This run uses the ASAP7 PDK with modified .lib files. The gates' delay, capacitance and power values were changed, so the results differ from those of the original ASAP7. The other PDK files (.lef, .gds, wire RC) are unchanged.

<file path="config.mk">
export PLATFORM = asap7
export DESIGN_NAME = pipe_sched_flat
export DESIGN_NICKNAME = d
export VERILOG_FILES = /design/src/rtl/pipe_sched_if.sv /design/src/rtl/pipe_sched.sv /design/src/flat_wrapper.sv
export SDC_FILE = /design/constraint.sdc
export NUM_CORES = 1
export LEC_CHECK = 0
export BUFFER_PORTS_ARGS = -buffer_cell BUFx3_ASAP7_75t_R
export CAP_MARGIN = 30
export CORE_UTILIZATION = 59
export CORNER = TC
export CTS_CLUSTER_DIAMETER = 8
export CTS_CLUSTER_SIZE = 10
export DETAILED_ROUTE_END_ITERATION = 12
export PLACE_DENSITY = 0.94
export SLEW_MARGIN = 20
export SYNTH_ARGS = -nofsm -noshare
export SYNTH_HDL_FRONTEND = slang
export SYNTH_HIERARCHICAL = 1
export SYNTH_MINIMUM_KEEP_SIZE = 0
export SYNTH_SLANG_ARGS = --single-unit
export TC_NLDM_LIB_FILES = /design/modified/asap7sc7p5t_AO_RVT_TT_nldm_211120.lib /design/modified/asap7sc7p5t_INVBUF_RVT_TT_nldm_220122.lib /design/modified/asap7sc7p5t_OA_RVT_TT_nldm_211120.lib /design/modified/asap7sc7p5t_SIMPLE_RVT_TT_nldm_211120.lib /design/modified/asap7sc7p5t_SEQ_RVT_TT_nldm_220123.lib
</file>
<file path="constraint.sdc">
# times in ps, capacitances in fF
create_clock -name clk -period 490 [get_ports clk]
set_input_delay 98 -clock clk [delete_from_list [all_inputs] [get_ports clk]]
set_output_delay 98 -clock clk [all_outputs]
set_load 1 [all_outputs]
</file>
<file path="src/rtl/pipe_sched_if.sv">
// Handshake and pipeline-side bundle for pipe_sched. The slave modport is the
// scheduler; the master modport is whatever drives operands, the pipeline model and the consumer.
interface pipe_sched_if #(
  parameter int LANES = 4
);
  localparam int LW = $clog2(LANES);

  logic          in_valid;
  logic          in_ready;
  logic [7:0]    in_a;
  logic [7:0]    in_b;
  logic          in_afmt;
  logic          in_bfmt;
  logic [LW-1:0] in_lane;
  logic          in_first;
  logic          in_last;

  logic          pipe_en;
  logic [7:0]    pipe_a;
  logic [7:0]    pipe_b;
  logic [15:0]   pipe_c;
  logic          pipe_afmt;
  logic          pipe_bfmt;
  logic          pipe_save;
  logic [15:0]   pipe_result;
  logic          pipe_saveout;

  logic          out_valid;
  logic          out_ready;
  logic [15:0]   out_data;
  logic [LW-1:0] out_lane;
  logic          err;

  modport slave (
    input  in_valid, in_a, in_b, in_afmt, in_bfmt, in_lane, in_first, in_last,
    output in_ready,
    output pipe_en, pipe_a, pipe_b, pipe_c, pipe_afmt, pipe_bfmt, pipe_save,
    input  pipe_result, pipe_saveout,
    output out_valid, out_data, out_lane, err,
    input  out_ready
  );

  modport master (
    output in_valid, in_a, in_b, in_afmt, in_bfmt, in_lane, in_first, in_last,
    input  in_ready,
    input  pipe_en, pipe_a, pipe_b, pipe_c, pipe_afmt, pipe_bfmt, pipe_save,
    output pipe_result, pipe_saveout,
    input  out_valid, out_data, out_lane, err,
    output out_ready
  );
endinterface

</file>
<file path="src/rtl/pipe_sched.sv">
// Issue controller for the FP8 MAC pipeline: per-lane accumulators fed back as C,
// RAW hazard stall across LAT cycles, and a single-entry result slot.

module pipe_sched_acc (
  input  logic        clk,
  input  logic        rst,
  input  logic        wr,
  input  logic [15:0] d,
  output logic [15:0] q
);
  always_ff @(posedge clk or posedge rst)
    if (rst)     q <= '0;
    else if (wr) q <= d;
endmodule

module pipe_sched #(
  parameter int LAT   = 4,
  parameter int LANES = 4
) (
  input logic       clk,
  input logic       rst,
  pipe_sched_if.slave bus
);
  localparam int LW = $clog2(LANES);

  logic                   accept, lane_hit, last_hit;
  logic [LAT-1:0]         vld_pipe, last_pipe;
  logic [LAT-1:0][LW-1:0] lane_pipe;
  logic [LANES-1:0][15:0] acc;
  logic                   wb, wb_last;
  logic [LW-1:0]          wb_lane;
  logic                   out_valid_q;

  assign wb      = vld_pipe[LAT-1];
  assign wb_last = last_pipe[LAT-1];
  assign wb_lane = lane_pipe[LAT-1];

  // The tail still blocks in its writeback cycle: no bypass from pipe_result to pipe_c.
  always_comb begin
    lane_hit = 1'b0;
    last_hit = 1'b0;
    for (int i = 0; i < LAT; i++) begin
      if (vld_pipe[i] && lane_pipe[i] == bus.in_lane) lane_hit = 1'b1;
      if (vld_pipe[i] && last_pipe[i])                last_hit = 1'b1;
    end
  end

  assign bus.in_ready  = !rst && !lane_hit && !(bus.in_last && (out_valid_q || last_hit));
  assign accept        = bus.in_valid && bus.in_ready;
  assign bus.out_valid = out_valid_q;

  always_ff @(posedge clk or posedge rst) begin
    if (rst) begin
      vld_pipe  <= '0;
      last_pipe <= '0;
      lane_pipe <= '0;
    end else begin
      vld_pipe[0]  <= accept;
      last_pipe[0] <= bus.in_last;
      lane_pipe[0] <= bus.in_lane;
      for (int i = 1; i < LAT; i++) begin
        vld_pipe[i]  <= vld_pipe[i-1];
        last_pipe[i] <= last_pipe[i-1];
        lane_pipe[i] <= lane_pipe[i-1];
      end
    end
  end

  always_ff @(posedge clk or posedge rst) begin
    if (rst) begin
      bus.pipe_en   <= 1'b0;
      bus.pipe_a    <= '0;
      bus.pipe_b    <= '0;
      bus.pipe_c    <= '0;
      bus.pipe_afmt <= 1'b0;
      bus.pipe_bfmt <= 1'b0;
      bus.pipe_save <= 1'b0;
    end else begin
      bus.pipe_en <= accept;
      if (accept) begin
        bus.pipe_a    <= bus.in_a;
        bus.pipe_b    <= bus.in_b;
        bus.pipe_c    <= bus.in_first ? 16'h0000 : acc[bus.in_lane];
        bus.pipe_afmt <= bus.in_afmt;
        bus.pipe_bfmt <= bus.in_bfmt;
        bus.pipe_save <= bus.in_last;
      end
    end
  end

  for (genvar l = 0; l < LANES; l++) begin : g_lane
    pipe_sched_acc u_acc (
      .clk (clk),
      .rst (rst),
      .wr  (wb && wb_lane == LW'(l)),
      .d   (bus.pipe_result),
      .q   (acc[l])
    );
  end

  // A last writeback never lands while the slot is full, so set wins over clear safely.
  always_ff @(posedge clk or posedge rst) begin
    if (rst) begin
      out_valid_q  <= 1'b0;
      bus.out_data <= '0;
      bus.out_lane <= '0;
      bus.err      <= 1'b0;
    end else begin
      if (wb && wb_last) begin
        out_valid_q  <= 1'b1;
        bus.out_data <= bus.pipe_result;
        bus.out_lane <= wb_lane;
      end else if (out_valid_q && bus.out_ready) begin
        out_valid_q <= 1'b0;
      end
      if (wb && (bus.pipe_saveout != wb_last)) bus.err <= 1'b1;
    end
  end
endmodule

</file>
<file path="src/flat_wrapper.sv">
// flat-port wrapper written by rule: the top's interface ports become plain ports
module pipe_sched_flat 
#(
  parameter int LAT   = 4,
  parameter int LANES = 4
)
  (clk, rst, bus_in_valid, bus_in_a, bus_in_b, bus_in_afmt, bus_in_bfmt, bus_in_lane, bus_in_first, bus_in_last, bus_in_ready, bus_pipe_en, bus_pipe_a, bus_pipe_b, bus_pipe_c, bus_pipe_afmt, bus_pipe_bfmt, bus_pipe_save, bus_pipe_result, bus_pipe_saveout, bus_out_valid, bus_out_data, bus_out_lane, bus_err, bus_out_ready);
  pipe_sched_if #(.LANES(LANES)) bus_i ();
  input logic clk;
  input logic rst;
  input wire logic [$bits(bus_i.in_valid)-1:0] bus_in_valid;
  input wire logic [$bits(bus_i.in_a)-1:0] bus_in_a;
  input wire logic [$bits(bus_i.in_b)-1:0] bus_in_b;
  input wire logic [$bits(bus_i.in_afmt)-1:0] bus_in_afmt;
  input wire logic [$bits(bus_i.in_bfmt)-1:0] bus_in_bfmt;
  input wire logic [$bits(bus_i.in_lane)-1:0] bus_in_lane;
  input wire logic [$bits(bus_i.in_first)-1:0] bus_in_first;
  input wire logic [$bits(bus_i.in_last)-1:0] bus_in_last;
  output wire logic [$bits(bus_i.in_ready)-1:0] bus_in_ready;
  output wire logic [$bits(bus_i.pipe_en)-1:0] bus_pipe_en;
  output wire logic [$bits(bus_i.pipe_a)-1:0] bus_pipe_a;
  output wire logic [$bits(bus_i.pipe_b)-1:0] bus_pipe_b;
  output wire logic [$bits(bus_i.pipe_c)-1:0] bus_pipe_c;
  output wire logic [$bits(bus_i.pipe_afmt)-1:0] bus_pipe_afmt;
  output wire logic [$bits(bus_i.pipe_bfmt)-1:0] bus_pipe_bfmt;
  output wire logic [$bits(bus_i.pipe_save)-1:0] bus_pipe_save;
  input wire logic [$bits(bus_i.pipe_result)-1:0] bus_pipe_result;
  input wire logic [$bits(bus_i.pipe_saveout)-1:0] bus_pipe_saveout;
  output wire logic [$bits(bus_i.out_valid)-1:0] bus_out_valid;
  output wire logic [$bits(bus_i.out_data)-1:0] bus_out_data;
  output wire logic [$bits(bus_i.out_lane)-1:0] bus_out_lane;
  output wire logic [$bits(bus_i.err)-1:0] bus_err;
  input wire logic [$bits(bus_i.out_ready)-1:0] bus_out_ready;
  assign bus_i.in_valid = bus_in_valid;
  assign bus_i.in_a = bus_in_a;
  assign bus_i.in_b = bus_in_b;
  assign bus_i.in_afmt = bus_in_afmt;
  assign bus_i.in_bfmt = bus_in_bfmt;
  assign bus_i.in_lane = bus_in_lane;
  assign bus_i.in_first = bus_in_first;
  assign bus_i.in_last = bus_in_last;
  assign bus_in_ready = bus_i.in_ready;
  assign bus_pipe_en = bus_i.pipe_en;
  assign bus_pipe_a = bus_i.pipe_a;
  assign bus_pipe_b = bus_i.pipe_b;
  assign bus_pipe_c = bus_i.pipe_c;
  assign bus_pipe_afmt = bus_i.pipe_afmt;
  assign bus_pipe_bfmt = bus_i.pipe_bfmt;
  assign bus_pipe_save = bus_i.pipe_save;
  assign bus_i.pipe_result = bus_pipe_result;
  assign bus_i.pipe_saveout = bus_pipe_saveout;
  assign bus_out_valid = bus_i.out_valid;
  assign bus_out_data = bus_i.out_data;
  assign bus_out_lane = bus_i.out_lane;
  assign bus_err = bus_i.err;
  assign bus_i.out_ready = bus_out_ready;
  pipe_sched #(.LAT(LAT), .LANES(LANES)) u_core (.clk(clk), .rst(rst), .bus(bus_i));
endmodule
</file>
<file path="asap7_excerpts/config.mk">
# Some lines of asap7/config.mk
# A value set with ?= is a default, which the design's own settings replace.
export DONT_USE_CELLS          = *x1p*_ASAP7* *xp*_ASAP7*
export DONT_USE_CELLS          += SDF* ICG*
export MIN_ROUTING_LAYER       ?= M2
export MIN_CLK_ROUTING_LAYER   ?= M4
export MAX_ROUTING_LAYER       ?= M7
</file>
<file path="asap7_excerpts/tech.lef">
# Some lines of asap7/lef/asap7_tech_1x_201209.lef
LAYER M1
  TYPE ROUTING ;
  DIRECTION VERTICAL ;
  PITCH 0.036 ;
  WIDTH 0.018 ;
END M1
LAYER M2
  TYPE ROUTING ;
  DIRECTION HORIZONTAL ;
  WIDTH 0.018 ;
  PITCH 0.045 0.036 ;
END M2
LAYER M3
  TYPE ROUTING ;
  DIRECTION VERTICAL ;
  PITCH 0.036 ;
  WIDTH 0.018 ;
END M3
LAYER M4
  TYPE ROUTING ;
  DIRECTION HORIZONTAL ;
  PITCH 0.048 ;
  WIDTH 0.024 ;
END M4
LAYER M5
  TYPE ROUTING ;
  DIRECTION VERTICAL ;
  PITCH 0.048 ;
  WIDTH 0.024 ;
END M5
LAYER M6
  TYPE ROUTING ;
  DIRECTION HORIZONTAL ;
  PITCH 0.064 ;
  WIDTH 0.032 ;
END M6
LAYER M7
  TYPE ROUTING ;
  DIRECTION VERTICAL ;
  PITCH 0.064 ;
  WIDTH 0.032 ;
  TYPE ROUTING ;
  DIRECTION VERTICAL ;
END M7
# Some lines of asap7/lef/asap7sc7p5t_28_R_1x_220121a.lef
SITE asap7sc7p5t
  CLASS CORE ;
  SIZE 0.054 BY 0.270 ;
END asap7sc7p5t
</file>
<file path="asap7_excerpts/setRC.tcl">
# Some lines of asap7/setRC.tcl
# kohm/um and fF/um, for estimates until the routed wires are extracted.
set_layer_rc -layer M2 -resistance 4.62311E-02 -capacitance 1.84542E-01
set_layer_rc -layer M3 -resistance 3.63251E-02 -capacitance 1.53955E-01
set_layer_rc -layer M4 -resistance 2.03083E-02 -capacitance 1.89434E-01
set_layer_rc -layer M5 -resistance 1.93005E-02 -capacitance 1.71593E-01
set_layer_rc -layer M6 -resistance 1.18619E-02 -capacitance 1.76146E-01
set_layer_rc -layer M7 -resistance 1.25311E-02 -capacitance 1.47030E-01
set_wire_rc -signal -resistance 3.23151E-02 -capacitance 1.73323E-01
set_wire_rc -clock -resistance 5.13971E-02 -capacitance 1.44549E-01
</file>
<file path="asap7_excerpts/modified/cells.lib">
/* modified .lib: these are not the original PDK's values */
/* Excerpt of the modified library that the flow read. Cells: for some kinds of gate, the type with
   the most total area after synthesis (run 1). Some cells of the worst setup path after synthesis
   (run 1) are included. Some of that path's arcs have their delay table, with only the index points
   near the path's slews and loads. Where several tables fit an arc's edges, the slowest sets its
   delay; tables that set no delay on this path are left out. Further tables are examples, with
   their first few index points only. All files have the units and conditions of the first. Other
   cells, attributes and tables are omitted. */
/* /design/modified/asap7sc7p5t_AO_RVT_TT_nldm_211120.lib (modified) */
library (asap7sc7p5t_AO_RVT_TT_nldm_211120) {
  delay_model : table_lookup;
  capacitive_load_unit (1,ff);
  leakage_power_unit : "1pW";
  time_unit : "1ps";
  voltage_unit : "1V";
  input_threshold_pct_fall : 50;
  input_threshold_pct_rise : 50;
  nom_voltage : 0.7;
  output_threshold_pct_fall : 50;
  output_threshold_pct_rise : 50;
  slew_lower_threshold_pct_fall : 10;
  slew_lower_threshold_pct_rise : 10;
  slew_upper_threshold_pct_fall : 90;
  slew_upper_threshold_pct_rise : 90;
  lu_table_template (delay_template_7x7_x1) {
    variable_1 : input_net_transition;
    variable_2 : total_output_net_capacitance;
  }
  cell (AOI21x1_ASAP7_75t_R) {
    area : 0.11664;
    leakage_power () {
      value : 77.445;
    }
    pin (Y) {
      direction : output;
      function : "(!A1 * !B) + (!A2 * !B)";
      max_capacitance : 23.04;
      timing () {
        related_pin : "A1";
        timing_sense : negative_unate;
        timing_type : combinational;
        cell_rise (delay_template_7x7_x1) {
          index_1 ("5, 10, 20");
          index_2 ("0.36, 0.72, 1.44");
          values ( \
            "4.85215, 5.75957, 7.50315", \
            "5.59279, 6.49159, 8.2456", \
            "6.69786, 7.77986, 9.72904" \
          );
        }
      }
    }
    pin (A1) {
      direction : input;
      capacitance : 0.979018;
      rise_capacitance : 0.96697;
      fall_capacitance : 0.979018;
    }
    pin (A2) {
      direction : input;
      capacitance : 0.847694;
      rise_capacitance : 0.847694;
      fall_capacitance : 0.846969;
    }
    pin (B) {
      direction : input;
      capacitance : 0.998246;
      rise_capacitance : 0.998246;
      fall_capacitance : 0.996512;
    }
  }
}
/* /design/modified/asap7sc7p5t_INVBUF_RVT_TT_nldm_220122.lib (modified) */
library (asap7sc7p5t_INVBUF_RVT_TT_nldm_211120) {
  lu_table_template (delay_template_7x7_x1) {
    variable_1 : input_net_transition;
    variable_2 : total_output_net_capacitance;
  }
  power_lut_template (power_template_7x7_x1) {
    variable_1 : input_transition_time;
    variable_2 : total_output_net_capacitance;
  }
  cell (BUFx2_ASAP7_75t_R) {
    area : 0.0729;
    leakage_power () {
      value : 117.326;
    }
    pin (Y) {
      direction : output;
      function : "A";
      max_capacitance : 92.16;
      timing () {
        related_pin : "A";
        timing_sense : positive_unate;
        timing_type : combinational;
        cell_rise (delay_template_7x7_x1) {
          index_1 ("10, 20, 40");
          index_2 ("5.76, 11.52");
          values ( \
            "20.7181, 29.1185", \
            "23.0206, 31.4191", \
            "27.0997, 35.5341" \
          );
        }
      }
    }
    pin (A) {
      direction : input;
      capacitance : 0.673192;
      rise_capacitance : 0.673192;
      fall_capacitance : 0.67313;
    }
  }
  cell (INVx1_ASAP7_75t_R) {
    area : 0.04374;
    leakage_power () {
      value : 34.788;
    }
    pin (Y) {
      direction : output;
      function : "!A";
      max_capacitance : 46.08;
      timing () {
        related_pin : "A";
        timing_sense : negative_unate;
        timing_type : combinational;
        cell_rise (delay_template_7x7_x1) {
          index_1 ("5, 10");
          index_2 ("23.04, 46.08");
          values ( \
            "82.7241, 161.682", \
            "84.1934, 163.148" \
          );
        }
      }
      internal_power () {
        related_pin : "A";
        rise_power (power_template_7x7_x1) {
          index_1 ("5, 10");
          index_2 ("0.72, 1.44, 2.88");
          values ( \
            "0.110634, 0.113529, 0.115484", \
            "0.105776, 0.108507, 0.109343" \
          );
        }
      }
    }
    pin (A) {
      direction : input;
      capacitance : 0.663323;
      rise_capacitance : 0.663323;
      fall_capacitance : 0.663022;
    }
  }
}
/* /design/modified/asap7sc7p5t_OA_RVT_TT_nldm_211120.lib (modified) */
library (asap7sc7p5t_OA_RVT_TT_nldm_211120) {
  lu_table_template (delay_template_7x7_x1) {
    variable_1 : input_net_transition;
    variable_2 : total_output_net_capacitance;
  }
  power_lut_template (power_template_7x7_x1) {
    variable_1 : input_transition_time;
    variable_2 : total_output_net_capacitance;
  }
  cell (OA21x2_ASAP7_75t_R) {
    area : 0.10206;
    leakage_power () {
      value : 145.814;
    }
    pin (Y) {
      direction : output;
      function : "(A1 * B) + (A2 * B)";
      max_capacitance : 92.16;
      internal_power () {
        related_pin : "B";
        when : "(!A1 * A2)";
        rise_power (power_template_7x7_x1) {
          index_1 ("5, 10, 20");
          index_2 ("1.44, 2.88");
          values ( \
            "0.16305, 0.17093", \
            "0.159574, 0.167216", \
            "0.155646, 0.159184" \
          );
        }
      }
    }
    pin (A1) {
      direction : input;
      capacitance : 0.560231;
      rise_capacitance : 0.552616;
      fall_capacitance : 0.560231;
    }
    pin (A2) {
      direction : input;
      capacitance : 0.59074;
      rise_capacitance : 0.589763;
      fall_capacitance : 0.59074;
    }
    pin (B) {
      direction : input;
      capacitance : 0.578381;
      rise_capacitance : 0.578381;
      fall_capacitance : 0.570762;
    }
  }
  cell (OA221x2_ASAP7_75t_R) {
    area : 0.23328;
    pin (Y) {
      direction : output;
      function : "(A1 * B1 * C) + (A1 * B2 * C) + (A2 * B1 * C) + (A2 * B2 * C)";
      max_capacitance : 92.16;
      timing () {
        related_pin : "C";
        timing_sense : positive_unate;
        timing_type : combinational;
        when : "(A1 * !A2 * B1 * !B2)";
        cell_rise (delay_template_7x7_x1) {
          index_1 ("160, 320");
          index_2 ("5.76, 11.52, 23.04");
          values ( \
            "45.609, 55.6349, 75.0949", \
            "52.9692, 62.9227, 82.2353" \
          );
        }
      }
    }
    pin (A1) {
      direction : input;
      capacitance : 0.874715;
      rise_capacitance : 0.874715;
      fall_capacitance : 0.866085;
    }
    pin (A2) {
      direction : input;
      capacitance : 0.937388;
      rise_capacitance : 0.937388;
      fall_capacitance : 0.921207;
    }
    pin (B1) {
      direction : input;
      capacitance : 0.85607;
      rise_capacitance : 0.85607;
      fall_capacitance : 0.848605;
    }
    pin (B2) {
      direction : input;
      capacitance : 0.921681;
      rise_capacitance : 0.921681;
      fall_capacitance : 0.907018;
    }
    pin (C) {
      direction : input;
      capacitance : 0.907105;
      rise_capacitance : 0.90657;
      fall_capacitance : 0.907105;
    }
  }
}
/* /design/modified/asap7sc7p5t_SIMPLE_RVT_TT_nldm_211120.lib (modified) */
library (asap7sc7p5t_SIMPLE_RVT_TT_nldm_211120) {
  lu_table_template (delay_template_7x7_x1) {
    variable_1 : input_net_transition;
    variable_2 : total_output_net_capacitance;
  }
  cell (AND3x1_ASAP7_75t_R) {
    area : 0.08748;
    leakage_power () {
      value : 108.821;
    }
    pin (Y) {
      direction : output;
      function : "(A * B * C)";
      max_capacitance : 46.08;
    }
    pin (A) {
      direction : input;
      capacitance : 0.660526;
      rise_capacitance : 0.659794;
      fall_capacitance : 0.660526;
    }
    pin (B) {
      direction : input;
      capacitance : 0.619377;
      rise_capacitance : 0.619377;
      fall_capacitance : 0.606033;
    }
    pin (C) {
      direction : input;
      capacitance : 0.618565;
      rise_capacitance : 0.618565;
      fall_capacitance : 0.60399;
    }
  }
  cell (AND4x1_ASAP7_75t_R) {
    area : 0.10206;
    pin (Y) {
      direction : output;
      function : "(A * B * C * D)";
      max_capacitance : 46.08;
      timing () {
        related_pin : "A";
        timing_sense : positive_unate;
        timing_type : combinational;
        cell_rise (delay_template_7x7_x1) {
          index_1 ("20, 40, 80");
          index_2 ("0.72, 1.44");
          values ( \
            "24.1356, 27.4422", \
            "28.2764, 31.6332", \
            "34.0319, 37.4061" \
          );
        }
      }
    }
    pin (A) {
      direction : input;
      capacitance : 0.665974;
      rise_capacitance : 0.664679;
      fall_capacitance : 0.665974;
    }
    pin (B) {
      direction : input;
      capacitance : 0.618824;
      rise_capacitance : 0.618824;
      fall_capacitance : 0.606109;
    }
    pin (C) {
      direction : input;
      capacitance : 0.61522;
      rise_capacitance : 0.61522;
      fall_capacitance : 0.600421;
    }
    pin (D) {
      direction : input;
      capacitance : 0.635912;
      rise_capacitance : 0.635912;
      fall_capacitance : 0.621378;
    }
  }
  cell (NAND2x1_ASAP7_75t_R) {
    area : 0.08748;
    leakage_power () {
      value : 73.9008;
    }
    pin (Y) {
      direction : output;
      function : "(!A) + (!B)";
      max_capacitance : 46.08;
      timing () {
        related_pin : "A";
        timing_sense : negative_unate;
        timing_type : combinational;
        cell_rise (delay_template_7x7_x1) {
          index_1 ("5, 10");
          index_2 ("0.72, 1.44");
          values ( \
            "7.78283, 10.006", \
            "9.06937, 11.3655" \
          );
        }
      }
    }
    pin (A) {
      direction : input;
      capacitance : 0.81195;
      rise_capacitance : 0.81195;
      fall_capacitance : 0.782256;
    }
    pin (B) {
      direction : input;
      capacitance : 0.812071;
      rise_capacitance : 0.810851;
      fall_capacitance : 0.812071;
    }
  }
  cell (OR3x1_ASAP7_75t_R) {
    area : 0.08748;
    leakage_power () {
      value : 87.92;
    }
    pin (Y) {
      direction : output;
      function : "(A) + (B) + (C)";
      max_capacitance : 46.08;
      timing () {
        related_pin : "A";
        timing_sense : positive_unate;
        timing_type : combinational;
        cell_rise (delay_template_7x7_x1) {
          index_1 ("5, 10");
          index_2 ("0.72, 1.44, 2.88");
          values ( \
            "12.6395, 15.5467, 21.0717", \
            "14.2314, 17.1332, 22.6668" \
          );
        }
      }
    }
    pin (A) {
      direction : input;
      capacitance : 0.561934;
      rise_capacitance : 0.561934;
      fall_capacitance : 0.559941;
    }
    pin (B) {
      direction : input;
      capacitance : 0.525409;
      rise_capacitance : 0.514656;
      fall_capacitance : 0.525409;
    }
    pin (C) {
      direction : input;
      capacitance : 0.525681;
      rise_capacitance : 0.513924;
      fall_capacitance : 0.525681;
    }
  }
  cell (TIEHIx1_ASAP7_75t_R) {
    area : 0.04374;
    leakage_power () {
      value : 0.605015;
    }
    pin (H) {
      direction : output;
      function : "1";
    }
  }
  cell (XNOR2x2_ASAP7_75t_R) {
    area : 0.16038;
    leakage_power () {
      value : 215.249;
    }
    pin (Y) {
      direction : output;
      function : "(A * B) + (!A * !B)";
      max_capacitance : 92.16;
      timing () {
        related_pin : "A";
        timing_sense : positive_unate;
        timing_type : combinational;
        when : "B";
        cell_rise (delay_template_7x7_x1) {
          index_1 ("5, 10");
          index_2 ("1.44, 2.88, 5.76");
          values ( \
            "12.2893, 14.3633, 17.9249", \
            "12.9372, 15.0109, 18.5733" \
          );
        }
      }
    }
    pin (A) {
      direction : input;
      capacitance : 1.08937;
      rise_capacitance : 1.0846;
      fall_capacitance : 1.08937;
    }
    pin (B) {
      direction : input;
      capacitance : 1.05319;
      rise_capacitance : 1.05319;
      fall_capacitance : 0.936062;
    }
  }
}
/* /design/modified/asap7sc7p5t_SEQ_RVT_TT_nldm_220123.lib (modified) */
library (asap7sc7p5t_SEQ_RVT_TT_nldm_220123) {
  lu_table_template (delay_template_7x7) {
    variable_1 : input_net_transition;
    variable_2 : total_output_net_capacitance;
  }
  power_lut_template (passive_power_template_7x1) {
    variable_1 : input_transition_time;
  }
  cell (DFFASRHQNx1_ASAP7_75t_R) {
    area : 0.37908;
    leakage_power () {
      value : 242.386;
    }
    pin (QN) {
      direction : output;
      function : "IQN";
      max_capacitance : 46.08;
      timing () {
        related_pin : "CLK";
        timing_sense : non_unate;
        timing_type : rising_edge;
        cell_rise (delay_template_7x7) {
          index_1 ("5, 10");
          index_2 ("0.72, 1.44");
          values ( \
            "42.5674, 46.8723", \
            "43.9989, 48.3023" \
          );
        }
      }
    }
    pin (CLK) {
      direction : input;
      capacitance : 0.439754;
      rise_capacitance : 0.439754;
      fall_capacitance : 0.438041;
      internal_power () {
        when : "(!D * !RESETN * !SETN * !QN)";
        rise_power (passive_power_template_7x1) {
          index_1 ("5, 10");
          values ( \
            "0.256333, 0.253544" \
          );
        }
      }
    }
    pin (D) {
      direction : input;
      capacitance : 0.533595;
      rise_capacitance : 0.533595;
      fall_capacitance : 0.530817;
    }
    pin (RESETN) {
      direction : input;
      capacitance : 0.7028;
      rise_capacitance : 0.7028;
      fall_capacitance : 0.700458;
    }
    pin (SETN) {
      direction : input;
      capacitance : 1.02548;
      rise_capacitance : 1.02338;
      fall_capacitance : 1.02548;
    }
    ff (IQN,IQNN) {
      clear : "!SETN";
      clocked_on : "CLK";
      next_state : "!D";
      preset : "!RESETN";
    }
  }
}
</file>
# results with the modified .lib
# Use of the excerpt's cells after synthesis (run 1)

Cells by type:

| library cell                  | number | area of all instances (µm²) |
|---|---|---|
| DFFASRHQNx1                   | 135    | 51.176 |
| INVx1                         | 239    | 10.454 |
| OA21x2                        | 102    | 10.410 |
| NAND2x1                       | 114    | 9.973 |
| AOI21x1                       | 16     | 1.866 |
| BUFx2                         | 24     | 1.750 |
| OR3x1                         | 20     | 1.750 |
| AND3x1                        | 19     | 1.662 |
| XNOR2x2                       | 7      | 1.123 |
| OA221x2                       | 1      | 0.233 |
| TIEHIx1                       | 5      | 0.219 |
| AND4x1                        | 1      | 0.102 |
| types not in the excerpt (10) | 72     | 8.165 |
| all cells                     | 755    | 98.882 |

# Worst setup path after synthesis (run 1), arc by arc

Ideal clock, no wire load.

Path kind: input to output
Input arrival: 98.0 ps

Arcs:

| library cell | pins | edge in and out | slew at the input (ps) | output load (fF) | arc delay (ps) | output arrival (ps) |
|---|---|---|---|---|---|---|
| INVx1        | A->Y | fall->rise      | 0.0                    | 50.81            | 176.4          | 274.4 |
| OA221x2      | C->Y | rise->rise      | 386.1                  | 6.53             | 57.3           | 331.7 |
| BUFx2        | A->Y | rise->rise      | 32.4                   | 6.60             | 26.8           | 358.5 |
| AND4x1       | A->Y | rise->rise      | 24.0                   | 1.00             | 26.2           | 384.8 |

Data arrival time: 384.8 ps
Required time: 392.0 ps
Setup slack: 7.2 ps

# results with the modified .lib
==> results of run 1 <==
worst paths after layout:
| kind | endpoint | startpoint | slack [ps] | cells past startpoint |
|---|---|---|---|---|
| min in group asynchronous | u_core/last_pipe[3] | rst | 65 | 3 |
| worst min-delay path | u_core/last_pipe[0] | bus_in_last | 35 | 1 |
| worst max register to register | u_core/bus.pipe_b[2] | u_core/vld_pipe[3] | 166 | 5 |
| max in group asynchronous | u_core/bus.pipe_c[3] | rst | 360 | 4 |
| worst min register to register | u_core/last_pipe[2] | u_core/last_pipe[1] | 41 | 1 |
| worst max-delay path | bus_in_ready | u_core/vld_pipe[3] | 112 | 5 |
power groups by stage:
stage | combinational (W) | sequential, W | clock (W)
floorplan | 0.000260 | 0.000452 | 0
global placement | 0.000354 | 0.000456 | 0
detailed placement | 0.000360 | 0.000458 | 0
CTS | 0.000363 | 0.000454 | 0.000329
global route | 0.000383 | 0.000458 | 0.000340
finish | 0.000363 | 0.000453 | 0.000329
final cells by class:
class,count,area (sq um)
Clock buffer,20,3.718
Fill cell,729,46.15
Tie cell,135,5.905
Inverter,239,10.47
Tap cell,94,2.741
Timing Repair Buffer,103,9.244
Sequential cell,135,51.18
Multi-Input combinational cell,340,33.65
Clock inverter,12,0.7290
worst reg2reg max path, stage delays in order, from the launching register on:
cell                     delay [ps]
DFFASRHQNx1_ASAP7_75t_R          56
OR2x2_ASAP7_75t_R                28
OA211x2_ASAP7_75t_R              30
OA221x2_ASAP7_75t_R              61
NAND2x2_ASAP7_75t_R              86
OA21x2_ASAP7_75t_R               46
per-stage QoR:
stage,instances,instance area [sq um]
global placement,1045,112.9
finish,1078,117.6
CTS,1077,117.3
floorplan,885,104.6
detailed placement,1045,112.9
global route,1078,117.6
layer usage:
metal / routed length, um / part of all wire (%)
M7: 0 / 0
M3: 875 / 47
M4: 240 / 13
M2: 664 / 36
M6: 0 / 0
M5: 79 / 4.2
kinds of logic after synthesis:
kind of cell	share of synthesized area [%]
AND/OR/NAND/NOR	13.99
AO/OA/AOI/OAI	18.58
flip-flops	51.75
other	0.2212
buffers and inverters	13.99
XOR/XNOR	1.460
cell usage in the layout (no fill, tap or decap), drive strengths merged:
master	Yosys	layout
INV	239	251
DFFASRHQN	135	135
TIEHI	5	135
BUF	36	123
NAND2	115	115
OA21	102	102
OA211	33	33
OR3	20	20
AO21	20	20
AND3	19	19
AOI21	16	16
XNOR2	7	7
XOR2	2	2
AND4	2	2
OR2	1	1
AOI22	1	1
OA221	1	1
OAI21	1	1
state kept, by name, indices dropped and copies added, names as in the netlist:
register / cells
u_core/bus.pipe_a: 8
u_core/bus.out_data: 16
u_core/lane_pipe: 6
u_core/last_pipe: 4
u_core/bus.pipe_b: 8
u_core/bus.err: 1
u_core/bus.pipe_bfmt: 1
u_core/bus.out_valid: 1
u_core/bus.pipe_afmt: 1
u_core/bus.pipe_c: 16
u_core/wb_lane: 2
u_core/vld_pipe: 4
u_core/bus.pipe_save: 1
u_core/bus.out_lane: 2
u_core/g_lane.u_acc/q: 64
==> qor.json, run 1 <==
{
  "end_kind": {"value": "primary output"},
  "vdd.ir_drop.worst": {"value": 2.763, "unit": "mV"},
  "drcViolationCount": {"value": 0},
  "dieWidth": {"value": 14.95, "unit": "um"},
  "pwr-share-clk": {"value": 28.7, "unit": "%"},
  "netlist.area_leader.share": {"value": 51.75, "unit": "%"},
  "ios": {"value": 100},
  "cp_slowest_cell": {"value": "OA221x2_ASAP7_75t_R"},
  "powerDensity": {"value": 9734, "unit": "nW/um^2"},
  "first_pass_iters": {"value": 4},
  "synthTopCellsByArea": {"value": "DFFASRHQNx1_ASAP7_75t_R, INVx1_ASAP7_75t_R, OA21x2_ASAP7_75t_R"},
  "worstMarginPinSlew": {"value": 220.2, "unit": "ps"},
  "grt_use_total": {"value": 10.43, "unit": "%"},
  "crit_chain": {"value": "OR2x2 > OA211x2 > OA221x2 > AND4x1 > BUFx3"},
  "std_cell_rows": {"value": 47},
  "yosys.cell_count.top_type": {"value": "INVx1_ASAP7_75t_R"},
  "grt_remaining_overflow": {"value": 0},
  "synth.yosys.seq_area_share": {"value": 51.75, "unit": "%"},
  "timing.setup.tns": {"value": 0, "unit": "ps"},
  "clk_transition_reported_paths": {"value": 11, "unit": "ps"},
  "synth_common_cells": {"value": "INVx1_ASAP7_75t_R, DFFASRHQNx1_ASAP7_75t_R, NAND2x1_ASAP7_75t_R"},
  "cts_hold_repair.buffers": {"value": 0},
  "hold_class": {"value": "primary input to register"},
  "mappedNetlistArea": {"value": 98.88, "unit": "sq um"},
  "syn-instance-count": {"value": 755},
  "report.final.slew_viol_count": {"value": 0},
  "tritoncts": {"value": "built"},
  "globalplace.congestion": {"value": 0.5627},
  "fmax_achieved": {"value": 2644, "unit": "MHz"},
  "post_cts_setup_driven_buffer_insertion_count": {"value": 0},
  "gr-usage-m2": {"value": 25.24, "unit": "%"},
  "synthDistinctLibCells": {"value": 22},
  "required_time_at_the_endpoint_of_the_critical_path": {"value": 392, "unit": "ps"},
  "skew": {"value": 4.252, "unit": "ps"},
  "yosysWarningCount": {"value": 37},
  "power.combinational.fraction": {"value": 31.7, "unit": "%"},
  "cts-buffers-inserted": {"value": 17},
  "total_leakage_power": {"value": 63.36, "unit": "nW"},
  "crit_path_max_incr_delay": {"value": 61, "unit": "ps"},
  "route.detailed.wl_per_inst": {"value": 1.724, "unit": "um"},
  "drt_iter0_markers": {"value": 183},
  "io_buffers": {"value": 99},
  "netSwitchingFraction": {"value": 28.59, "unit": "%"},
  "vias_per_cell": {"value": 6.266},
  "antenna_cells": {"value": 0},
  "path_buf_inv": {"value": 1},
  "p_seq_share": {"value": 39.6, "unit": "%"},
  "max_cap_violations": {"value": 0},
  "setup-violations-final": {"value": 0},
  "dieArea": {"value": 223.4, "unit": "sq um"},
  "fin_worst_hold_slack": {"value": 35.44, "unit": "ps"},
  "via_count": {"value": 6755},
  "p_int": {"value": 0.0008176, "unit": "W"},
  "globalRoutem4Util": {"value": 2.966, "unit": "%"},
  "max-clock-path-buffers": {"value": 2},
  "floorplan.initialDensity": {"value": 60.38, "unit": "%"},
  "maxSlewHeadroom": {"value": 31.18, "unit": "%"},
  "grt_setup_unrepaired": {"value": "false"},
  "clk_latency": {"value": 65, "unit": "ps"},
  "place_ws": {"value": 129.5, "unit": "ps"},
  "vias_in_the_first_global_route": {"value": 6202},
  "cts_root_buffer": {"value": "BUFx4_ASAP7_75t_R"},
  "final_nets": {"value": 1014},
  "wl": {"value": 1859, "unit": "um"},
  "yosys_register_bits": {"value": 135},
  "hpwl": {"value": 1320, "unit": "um"},
  "hold_viol": {"value": 0},
  "synth-async-reset-ratio": {"value": 100.0, "unit": "%"},
  "final_antenna_net_count": {"value": 0},
  "path_class": {"value": "register to primary output"},
  "status": {"value": "finished, final reports clean"},
  "timing.critical_path.arrival": {"value": 280, "unit": "ps"},
  "cts-htree-levels": {"value": 4},
  "maximum_number_of_pins_on_one_net_before_global_route_repair": {"value": 72},
  "fraction_of_layout_instances_using_a_drive_strength_above_1": {"value": 28.46, "unit": "%"},
  "yosys.area.top_type": {"value": "DFFASRHQNx1_ASAP7_75t_R"},
  "clock_sink_count": {"value": 135},
  "grt_most_used_layer": {"value": "M2"},
  "power_consumption": {"value": 0.001145, "unit": "W"},
  "setup.worst_path.start_class": {"value": "register"},
  "dieHeight": {"value": 14.95, "unit": "um"},
  "switching_component_of_the_power": {"value": 0.0003274, "unit": "W"},
  "cts-resized-gates": {"value": 0},
  "final.period_utilization": {"value": 77.18, "unit": "%"},
  "synth-main-ff-cell": {"value": "DFFASRHQNx1_ASAP7_75t_R"},
  "syn_to_final_growth": {"value": 18.96, "unit": "%"},
  "post_synth.cell_area_avg": {"value": 0.1310, "unit": "sq um"},
  "global_route_wire_length_before_repair": {"value": 3012, "unit": "um"},
  "final_util": {"value": 71.82, "unit": "%"},
  "period_minus_slack": {"value": 378.2, "unit": "ps"},
  "crit_fanout": {"value": 37},
  "global_route_m3_usage": {"value": 19.65, "unit": "%"},
  "placeable_area": {"value": 163.8, "unit": "sq um"},
  "cpLargestDelayFamily": {"value": "compound AO/OA/AOI/OAI gates"},
  "pnr_worst_setup_slack": {"value": 111.8, "unit": "ps"}
}
Note: power is estimated with default switching activity, not from simulation.
==> run 2: changes to the inputs <==
--- a/config.mk
+++ b/config.mk
@@ -7,12 +7,12 @@
 export LEC_CHECK = 0
 export BUFFER_PORTS_ARGS = -buffer_cell BUFx3_ASAP7_75t_R
 export CAP_MARGIN = 30
-export CORE_UTILIZATION = 59
+export CORE_UTILIZATION = 53
 export CORNER = TC
 export CTS_CLUSTER_DIAMETER = 8
 export CTS_CLUSTER_SIZE = 10
 export DETAILED_ROUTE_END_ITERATION = 12
-export PLACE_DENSITY = 0.94
+export PLACE_DENSITY = 0.89
 export SLEW_MARGIN = 20
 export SYNTH_ARGS = -nofsm -noshare
 export SYNTH_HDL_FRONTEND = slang
==> constraint.sdc (replaced) <==
# times in ps, capacitances in fF
create_clock -name clk -period 330 [get_ports clk]
set_input_delay 66 -clock clk [delete_from_list [all_inputs] [get_ports clk]]
set_output_delay 66 -clock clk [all_outputs]
set_load 1 [all_outputs]
# results with the modified .lib
==> run 2 against run 1 <==
Effect of this change:
- sequential share of layout area fell by 0.42 points
- utilization shrank 7.2 points
- critical path depth unchanged
- first-iteration DRC count shrank 11%
- wire length is 0.38% lower
- register-to-register slack worse by 98 ps
- combinational power up 50%
- design area grew 0.97%
- cell count grew 1.3%
- largest cell class unchanged
- highest routed layer unchanged
==> qor.json, run 2 (synthesis results as in run 1) <==
{
  "status": {"value": "finished, final reports clean"},
  "hold_viol": {"value": 0, "change": "unchanged"},
  "via_count": {"value": 6687, "change": "-1.0%"},
  "place_ws": {"value": 63.44, "unit": "ps", "change": "-66.05 ps"},
  "end_kind": {"value": "primary output"},
  "p_int": {"value": 0.001212, "unit": "W", "change": "+48%"},
  "clk_latency": {"value": 65, "unit": "ps", "change": "about the same"},
  "vias_per_cell": {"value": 6.124, "change": "-2.3%"},
  "largest-register": {"value": "u_core/g_lane.u_acc/q"},
  "clk_transition_reported_paths": {"value": 11, "unit": "ps", "change": "about the same"},
  "post_cts_setup_driven_buffer_insertion_count": {"value": 0, "change": "unchanged"},
  "fmax_achieved": {"value": 3218, "unit": "MHz"},
  "route.detailed.wl_per_inst": {"value": 1.696, "unit": "um", "change": "-1.7%"},
  "final_util": {"value": 64.65, "unit": "%", "change": "-7.2 points"},
  "cts-htree-levels": {"value": 4, "change": "unchanged"},
  "dieWidth": {"value": 15.66, "unit": "um", "change": "+4.8%"},
  "maxSlewHeadroom": {"value": 59.86, "unit": "%", "change": "+29 points"},
  "final.period_utilization": {"value": 94.17, "unit": "%"},
  "powerDensity": {"value": 14420, "unit": "nW/um^2", "change": "+48%"},
  "timing.setup.tns": {"value": 0, "unit": "ps", "change": "unchanged"},
  "pnr_worst_setup_slack": {"value": 19.24, "unit": "ps", "change": "-92.59 ps"},
  "vdd.ir_drop.worst": {"value": 4.252, "unit": "mV", "change": "+54%"},
  "required_time_at_the_endpoint_of_the_critical_path": {"value": 264, "unit": "ps", "change": "-128 ps"},
  "p_seq_share": {"value": 39.2, "unit": "%", "change": "-0.4 points"},
  "clock_sink_count": {"value": 135, "change": "unchanged"},
  "final_nets": {"value": 1022, "change": "+0.79%"},
  "grt_remaining_overflow": {"value": 0, "change": "unchanged"},
  "report.final.slew_viol_count": {"value": 0, "change": "unchanged"},
  "setup.worst_path.start_class": {"value": "register"},
  "m4_wirelength": {"value": 238, "unit": "um", "change": "-0.83%"},
  "crit_path_max_incr_delay": {"value": 59, "unit": "ps", "change": "-3 ps"},
  "dieHeight": {"value": 15.66, "unit": "um", "change": "+4.8%"},
  "maximum_number_of_pins_on_one_net_before_global_route_repair": {"value": 72, "change": "unchanged"},
  "global_route_wire_length_before_repair": {"value": 2949, "unit": "um", "change": "-2.1%"},
  "timing.critical_path.arrival": {"value": 245, "unit": "ps", "change": "-35 ps"},
  "total_leakage_power": {"value": 64.75, "unit": "nW", "change": "+2.2%"},
  "layout_commonest_cell": {"value": "INVx1_ASAP7_75t_R"},
  "grt_setup_unrepaired": {"value": "false"},
  "tritoncts": {"value": "built"},
  "largest_register_ff_count": {"value": 64, "change": "unchanged"},
  "layout_top_registers": {"value": "u_core/g_lane.u_acc/q (64), u_core/bus.out_data (16), u_core/bus.pipe_c (16)"},
  "hpwl": {"value": 1347, "unit": "um", "change": "+2.1%"},
  "final_antenna_net_count": {"value": 0, "change": "unchanged"},
  "max_cap_violations": {"value": 0, "change": "unchanged"},
  "wl_m2": {"value": 688, "unit": "um", "change": "+3.6%"},
  "power.combinational.fraction": {"value": 31.8, "unit": "%", "change": "about the same"},
  "routed-wl-m3": {"value": 882, "unit": "um", "change": "+0.80%"},
  "path_class": {"value": "register to primary output"},
  "drt_iter0_markers": {"value": 163, "change": "-11%"},
  "dpl.cell_count": {"value": 1058, "change": "+1.2%"},
  "cts-buffers-inserted": {"value": 17, "change": "unchanged"},
  "pwr-share-clk": {"value": 29.0, "unit": "%", "change": "+0.3 points"},
  "drcViolationCount": {"value": 0, "change": "unchanged"},
  "crit_fanout": {"value": 4, "change": "-89%"},
  "setup-violations-final": {"value": 0, "change": "unchanged"},
  "netSwitchingFraction": {"value": 29.25, "unit": "%", "change": "+0.66 points"},
  "dieArea": {"value": 245.2, "unit": "sq um", "change": "+9.8%"},
  "skew": {"value": 4.234, "unit": "ps", "change": "-0.01802 ps"},
  "worstMarginPinSlew": {"value": 128.4, "unit": "ps", "change": "-91.77 ps"},
  "io_buffers": {"value": 99, "change": "unchanged"},
  "floorplan.initialDensity": {"value": 53.83, "unit": "%", "change": "-6.6 points"},
  "placeable_area": {"value": 183.7, "unit": "sq um", "change": "+12%"},
  "switching_component_of_the_power": {"value": 0.0005011, "unit": "W", "change": "+53%"},
  "non_filler_cells_in_the_finished_layout": {"value": 1092, "change": "+1.3%"},
  "std_cell_rows": {"value": 50, "change": "+6.4%"},
  "grt_use_total": {"value": 9.380, "unit": "%", "change": "-1.1 points"},
  "crit_chain": {"value": "OR2x2 > OA211x2 > OA221x2 > AND4x1 > BUFx3"},
  "power_consumption": {"value": 0.001713, "unit": "W", "change": "+50%"},
  "fraction_of_layout_instances_using_a_drive_strength_above_1": {"value": 29.33, "unit": "%", "change": "+0.88 points"},
  "vias_in_the_first_global_route": {"value": 6064, "change": "-2.2%"},
  "period_minus_slack": {"value": 310.8, "unit": "ps"},
  "globalplace.congestion": {"value": 0.5473, "change": "-2.7%"},
  "syn_to_final_growth": {"value": 20.11, "unit": "%"},
  "cp_slowest_cell": {"value": "DFFASRHQNx1_ASAP7_75t_R"},
  "wl": {"value": 1852, "unit": "um", "change": "-0.38%"},
  "hold_class": {"value": "primary input to register"},
  "ios": {"value": 100, "change": "unchanged"},
  "cts_root_buffer": {"value": "BUFx4_ASAP7_75t_R"},
  "layout_common_cells": {"value": "INVx1_ASAP7_75t_R, DFFASRHQNx1_ASAP7_75t_R, TIEHIx1_ASAP7_75t_R"},
  "first_pass_iters": {"value": 4, "change": "unchanged"},
  "max-clock-path-buffers": {"value": 2, "change": "unchanged"},
  "antenna_cells": {"value": 0, "change": "unchanged"}
}
-- run 2: cell types whose count changed in the layout (fill, tap and decap cells not counted), sizes merged --
cell and delta:
BUF +7, INV +1
-- run 2: area by class of cell --
type / count / area (sq um)
inverters: 239 / 10.47
clock inverters: 13 / 0.9477
clock buffers: 19 / 3.601
fillers: 862 / 64.94
multi-input cells: 340 / 33.65
flip-flops and latches: 135 / 51.18
repair buffers: 111 / 10.10
well taps: 100 / 2.916
tie cells: 135 / 5.905
-- run 2: path summary, 6_finish.rpt --
path	startpoint	endpoint	cells after the start	slack, ps
max in group asynchronous	rst	u_core/bus.out_data[0]	4	231
hold reg to reg	u_core/last_pipe[2]	u_core/last_pipe[3]	1	41
hold / removal	bus_out_ready	u_core/bus.out_valid	2	8
setup reg to reg	u_core/vld_pipe[3]	u_core/bus.pipe_a[0]	5	67
min in group asynchronous	rst	u_core/g_lane[2].u_acc/q[4]	2	31
setup / recovery	u_core/vld_pipe[3]	bus_in_ready	5	19
-- run 2: repair_timing --
action	in CTS	in global routing
resized for setup	0	0
hold endpoints to repair	0	1
hold buffers	0	1
-- run 2: stage by stage --
step / hold slack (ps) / cell area, sq um
CTS: 1.964 / 118.3
detailed placement: 43.66 / 113.7
global placement: 43.52 / 113.7
floorplan: 40.91 / 104.6
finish: 7.847 / 118.8
global route: 4.343 / 118.8
-- run 2: per-layer routing --
layer	track usage, %	share of wire, %	vias up
M1	-	-	2562
M2	22.90	37	3662
M3	17.91	48	418
M4	3.140	13	45
M5	2.327	2.3	0
M6	0	0	0
M7	0	0	-
-- run 2: critical path: cells and delay by family (launching register included) --
| kind | cells | cell delay [ps] |
|---|---|---|
| AO/OA/AOI/OAI | 2 | 62 |
| flip-flops | 1 | 59 |
| AND/OR/NAND/NOR | 2 | 46 |
| buffers and inverters | 1 | 13 |
-- run 2: power by group through the flow --
| stage | registers, W | clock network, W | logic [W] |
|---|---|---|---|
| finish | 0.000672 | 0.000496 | 0.000544 |
| global route | 0.000679 | 0.000515 | 0.000572 |
| CTS | 0.000673 | 0.000498 | 0.000542 |
| detailed placement | 0.000679 | 0 | 0.000540 |
| global placement | 0.000676 | 0 | 0.000532 |
| floorplan | 0.000671 | 0 | 0.000386 |
==> run 3: changes to the inputs <==
--- a/config.mk
+++ b/config.mk
@@ -7,12 +7,13 @@
 export LEC_CHECK = 0
 export BUFFER_PORTS_ARGS = -buffer_cell BUFx3_ASAP7_75t_R
 export CAP_MARGIN = 30
-export CORE_UTILIZATION = 53
+export CORE_UTILIZATION = 54
 export CORNER = TC
+export CTS_BUF_LIST = BUFx8_ASAP7_75t_R
 export CTS_CLUSTER_DIAMETER = 8
 export CTS_CLUSTER_SIZE = 10
 export DETAILED_ROUTE_END_ITERATION = 12
-export PLACE_DENSITY = 0.89
+export PLACE_DENSITY = 0.91
 export SLEW_MARGIN = 20
 export SYNTH_ARGS = -nofsm -noshare
 export SYNTH_HDL_FRONTEND = slang
# results with the modified .lib
==> run 3 against run 2 <==
Effect of this change:
- critical path type unchanged
- sequential share of layout area is 0.23 points higher
- global-route usage is 0.32 points higher
- largest cell class unchanged
- highest routed layer unchanged
- sequential cell count stayed put
- clock power is 12% lower
- first-iteration DRC count is 28% higher
==> qor.json, run 3 (synthesis results as in run 1) <==
{
  "cts_root_buffer": {"value": "BUFx8_ASAP7_75t_R"},
  "worst_r2r_startpoint": {"value": "u_core/vld_pipe[3]"},
  "largest_register_ff_count": {"value": 64, "change": "unchanged"},
  "worst_hold_startpoint": {"value": "bus_in_last"},
  "status": {"value": "finished, final reports clean"},
  "vias_per_cell": {"value": 6.263, "change": "+2.3%"},
  "clock_sink_count": {"value": 135, "change": "unchanged"},
  "std_cell_rows": {"value": 49, "change": "-2.0%"},
  "total_leakage_power": {"value": 63.70, "unit": "nW", "change": "-1.6%"},
  "via_count": {"value": 6814, "change": "+1.9%"},
  "timing.setup.tns": {"value": 0, "unit": "ps", "change": "unchanged"},
  "post_cts_setup_driven_buffer_insertion_count": {"value": 0, "change": "unchanged"},
  "cts-resized-gates": {"value": 0, "change": "unchanged"},
  "cts_hold_repair.buffers": {"value": 0, "change": "unchanged"},
  "global_route_wire_length_before_repair": {"value": 3018, "unit": "um", "change": "+2.3%"},
  "skew": {"value": 3.811, "unit": "ps", "change": "-0.4228 ps"},
  "end_kind": {"value": "primary output"},
  "ios": {"value": 100, "change": "unchanged"},
  "path_class": {"value": "register to primary output"},
  "report.final.slew_viol_count": {"value": 0, "change": "unchanged"},
  "drcViolationCount": {"value": 0, "change": "unchanged"},
  "largest-register": {"value": "u_core/g_lane.u_acc/q"},
  "cp_slowest_cell": {"value": "DFFASRHQNx1_ASAP7_75t_R"},
  "fraction_of_layout_instances_using_a_drive_strength_above_1": {"value": 29.29, "unit": "%", "change": "-0.042 points"},
  "powerDensity": {"value": 14030, "unit": "nW/um^2", "change": "-2.7%"},
  "setup-violations-final": {"value": 0, "change": "unchanged"},
  "required_time_at_the_endpoint_of_the_critical_path": {"value": 264, "unit": "ps", "change": "about the same"},
  "maxSlewHeadroom": {"value": 44.84, "unit": "%", "change": "-15 points"},
  "max-clock-path-buffers": {"value": 2, "change": "unchanged"},
  "crit_path_max_incr_delay": {"value": 59, "unit": "ps", "change": "about the same"},
  "vias_in_the_first_global_route": {"value": 6062, "change": "-0.033%"},
  "crit_chain": {"value": "OR2x2 > OA211x2 > OA221x2 > AND4x1 > BUFx3"},
  "layout_top_registers": {"value": "u_core/g_lane.u_acc/q (64), u_core/bus.out_data (16), u_core/bus.pipe_c (16)"},
  "r2r-end": {"value": "u_core/g_lane[2].u_acc/q[5]"},
  "r2r_cells": {"value": 5, "change": "unchanged"},
  "layout_commonest_cell": {"value": "INVx1_ASAP7_75t_R"},
  "placeable_area": {"value": 178.6, "unit": "sq um", "change": "-2.8%"},
  "hpwl": {"value": 1364, "unit": "um", "change": "+1.3%"},
  "cpLargestDelayFamily": {"value": "compound AO/OA/AOI/OAI gates"},
  "io_buffers": {"value": 99, "change": "unchanged"},
  "setup.reg_to_reg.worst_slack": {"value": 84, "unit": "ps", "change": "+16 ps"},
  "maximum_number_of_pins_on_one_net_before_global_route_repair": {"value": 72, "change": "unchanged"},
  "holdPathStages": {"value": 1, "change": "-1"},
  "cts-htree-levels": {"value": 4, "change": "unchanged"},
  "vdd.ir_drop.worst": {"value": 3.817, "unit": "mV", "change": "-10%"},
  "dieArea": {"value": 241.2, "unit": "sq um", "change": "-1.6%"},
  "max_cap_violations": {"value": 0, "change": "unchanged"},
  "period_minus_slack": {"value": 293.6, "unit": "ps", "change": "-17.21 ps"},
  "worstMarginPinSlew": {"value": 176.5, "unit": "ps", "change": "+48.07 ps"},
  "cts-buffers-inserted": {"value": 17, "change": "unchanged"},
  "grt_use_total": {"value": 9.698, "unit": "%", "change": "+0.32 points"},
  "dieWidth": {"value": 15.53, "unit": "um", "change": "-0.82%"},
  "placement.cell_area": {"value": 113.6, "unit": "sq um", "change": "-0.10%"},
  "drt_iter0_markers": {"value": 209, "change": "+28%"},
  "dieHeight": {"value": 15.53, "unit": "um", "change": "-0.82%"},
  "tritoncts": {"value": "built"},
  "globalplace.congestion": {"value": 0.5708, "change": "+4.3%"},
  "clk_transition_reported_paths": {"value": 12, "unit": "ps", "change": "about the same"},
  "first_pass_iters": {"value": 4, "change": "unchanged"},
  "grt_remaining_overflow": {"value": 0, "change": "unchanged"},
  "antenna_cells": {"value": 0, "change": "unchanged"},
  "clk_latency": {"value": 47, "unit": "ps", "change": "-18 ps"},
  "route.detailed.wl_per_inst": {"value": 1.787, "unit": "um", "change": "+5.4%"},
  "final.period_utilization": {"value": 88.96, "unit": "%", "change": "-5.2 points"},
  "syn_to_final_growth": {"value": 19.48, "unit": "%"},
  "hold_class": {"value": "primary input to register"},
  "final_antenna_net_count": {"value": 0, "change": "unchanged"},
  "fmax_achieved": {"value": 3407, "unit": "MHz", "change": "+5.9%"},
  "grt_setup_unrepaired": {"value": "false"},
  "layout_common_cells": {"value": "INVx1_ASAP7_75t_R, DFFASRHQNx1_ASAP7_75t_R, TIEHIx1_ASAP7_75t_R"},
  "hold_viol": {"value": 0, "change": "unchanged"},
  "setup.worst_path.start_class": {"value": "register"},
  "postLayoutCellArea": {"value": 118.1, "unit": "sq um", "change": "-0.53%"},
  "final_nets": {"value": 1021, "change": "-0.098%"},
  "timing.critical_path.arrival": {"value": 228, "unit": "ps", "change": "-17 ps"},
  "path_buf_inv": {"value": 1, "change": "unchanged"},
  "wl": {"value": 1944, "unit": "um", "change": "+5.0%"},
  "crit_fanout": {"value": 4, "change": "unchanged"},
  "floorplan.initialDensity": {"value": 55.36, "unit": "%", "change": "+1.5 points"},
  "hold_path_end": {"value": "u_core/last_pipe[0]"}
}
==> run 3: area by class of cell <==
| cell class | count | area (sq um) |
|---|---|---|
| clock inverters | 13 | 0.9623 |
| flip-flops and latches | 135 | 51.18 |
| tie cells | 135 | 5.905 |
| fillers | 849 | 60.46 |
| inverters | 239 | 10.47 |
| well taps | 98 | 2.858 |
| repair buffers | 110 | 9.973 |
| multi-input cells | 340 | 33.65 |
| clock buffers | 18 | 3.149 |
==> run 3: routing by layer <==
layer / vias to the layer above / GRT usage [%] / wire (um)
M7: - / 0 / 0
M6: 0 / 0 / 0
M5: 0 / 3.342 / 89
M4: 79 / 2.991 / 244
M3: 544 / 18.64 / 939
M2: 3632 / 22.97 / 671
M1: 2559 / - / -
==> run 3: power by group <==
group          leakage [nW]  switching [W]  internal (W)
Combinational          38.5       0.000242      0.000306
Clock                  4.39       0.000193      0.000244
Sequential             20.8      0.0000611      0.000612
==> run 3: through the flow <==
| stage | hold slack, ps | instances | total power (W) | worst slack [ps] | utilization, % |
|---|---|---|---|---|---|
| 6_report | 22.70 | 1088 | 0.001658 | 36.45 | 66.15 |
| 5_1_grt | 18.84 | 1088 | 0.001709 | 31.01 | 66.15 |
| 4_1_cts | 20.37 | 1087 | 0.001655 | 37.19 | 65.90 |
| 3_5_place_dp | 42.33 | 1056 | 0.001222 | 76.35 | 63.60 |
| 3_3_place_gp | 41.80 | 1056 | 0.001210 | 80.61 | 63.60 |
| 2_1_floorplan | 40.91 | 885 | 0.001057 | 7.739 | - |
==> run 3: how the worst max path moves through the flow <==
| stage | startpoint | to | slack [ps] | depth (start not counted) |
|---|---|---|---|---|
| floorplan | rst | bus_in_ready | 8 | 4 |
| global route | u_core/vld_pipe[3] | bus_in_ready | 31 | 5 |
| global placement | bus_in_lane[1] | u_core/bus.pipe_c[6] | 81 | 7 |
| detailed placement | bus_in_lane[0] | u_core/bus.pipe_c[6] | 76 | 7 |
| finish | u_core/vld_pipe[3] | bus_in_ready | 36 | 5 |
| CTS | u_core/vld_pipe[3] | bus_in_ready | 37 | 5 |
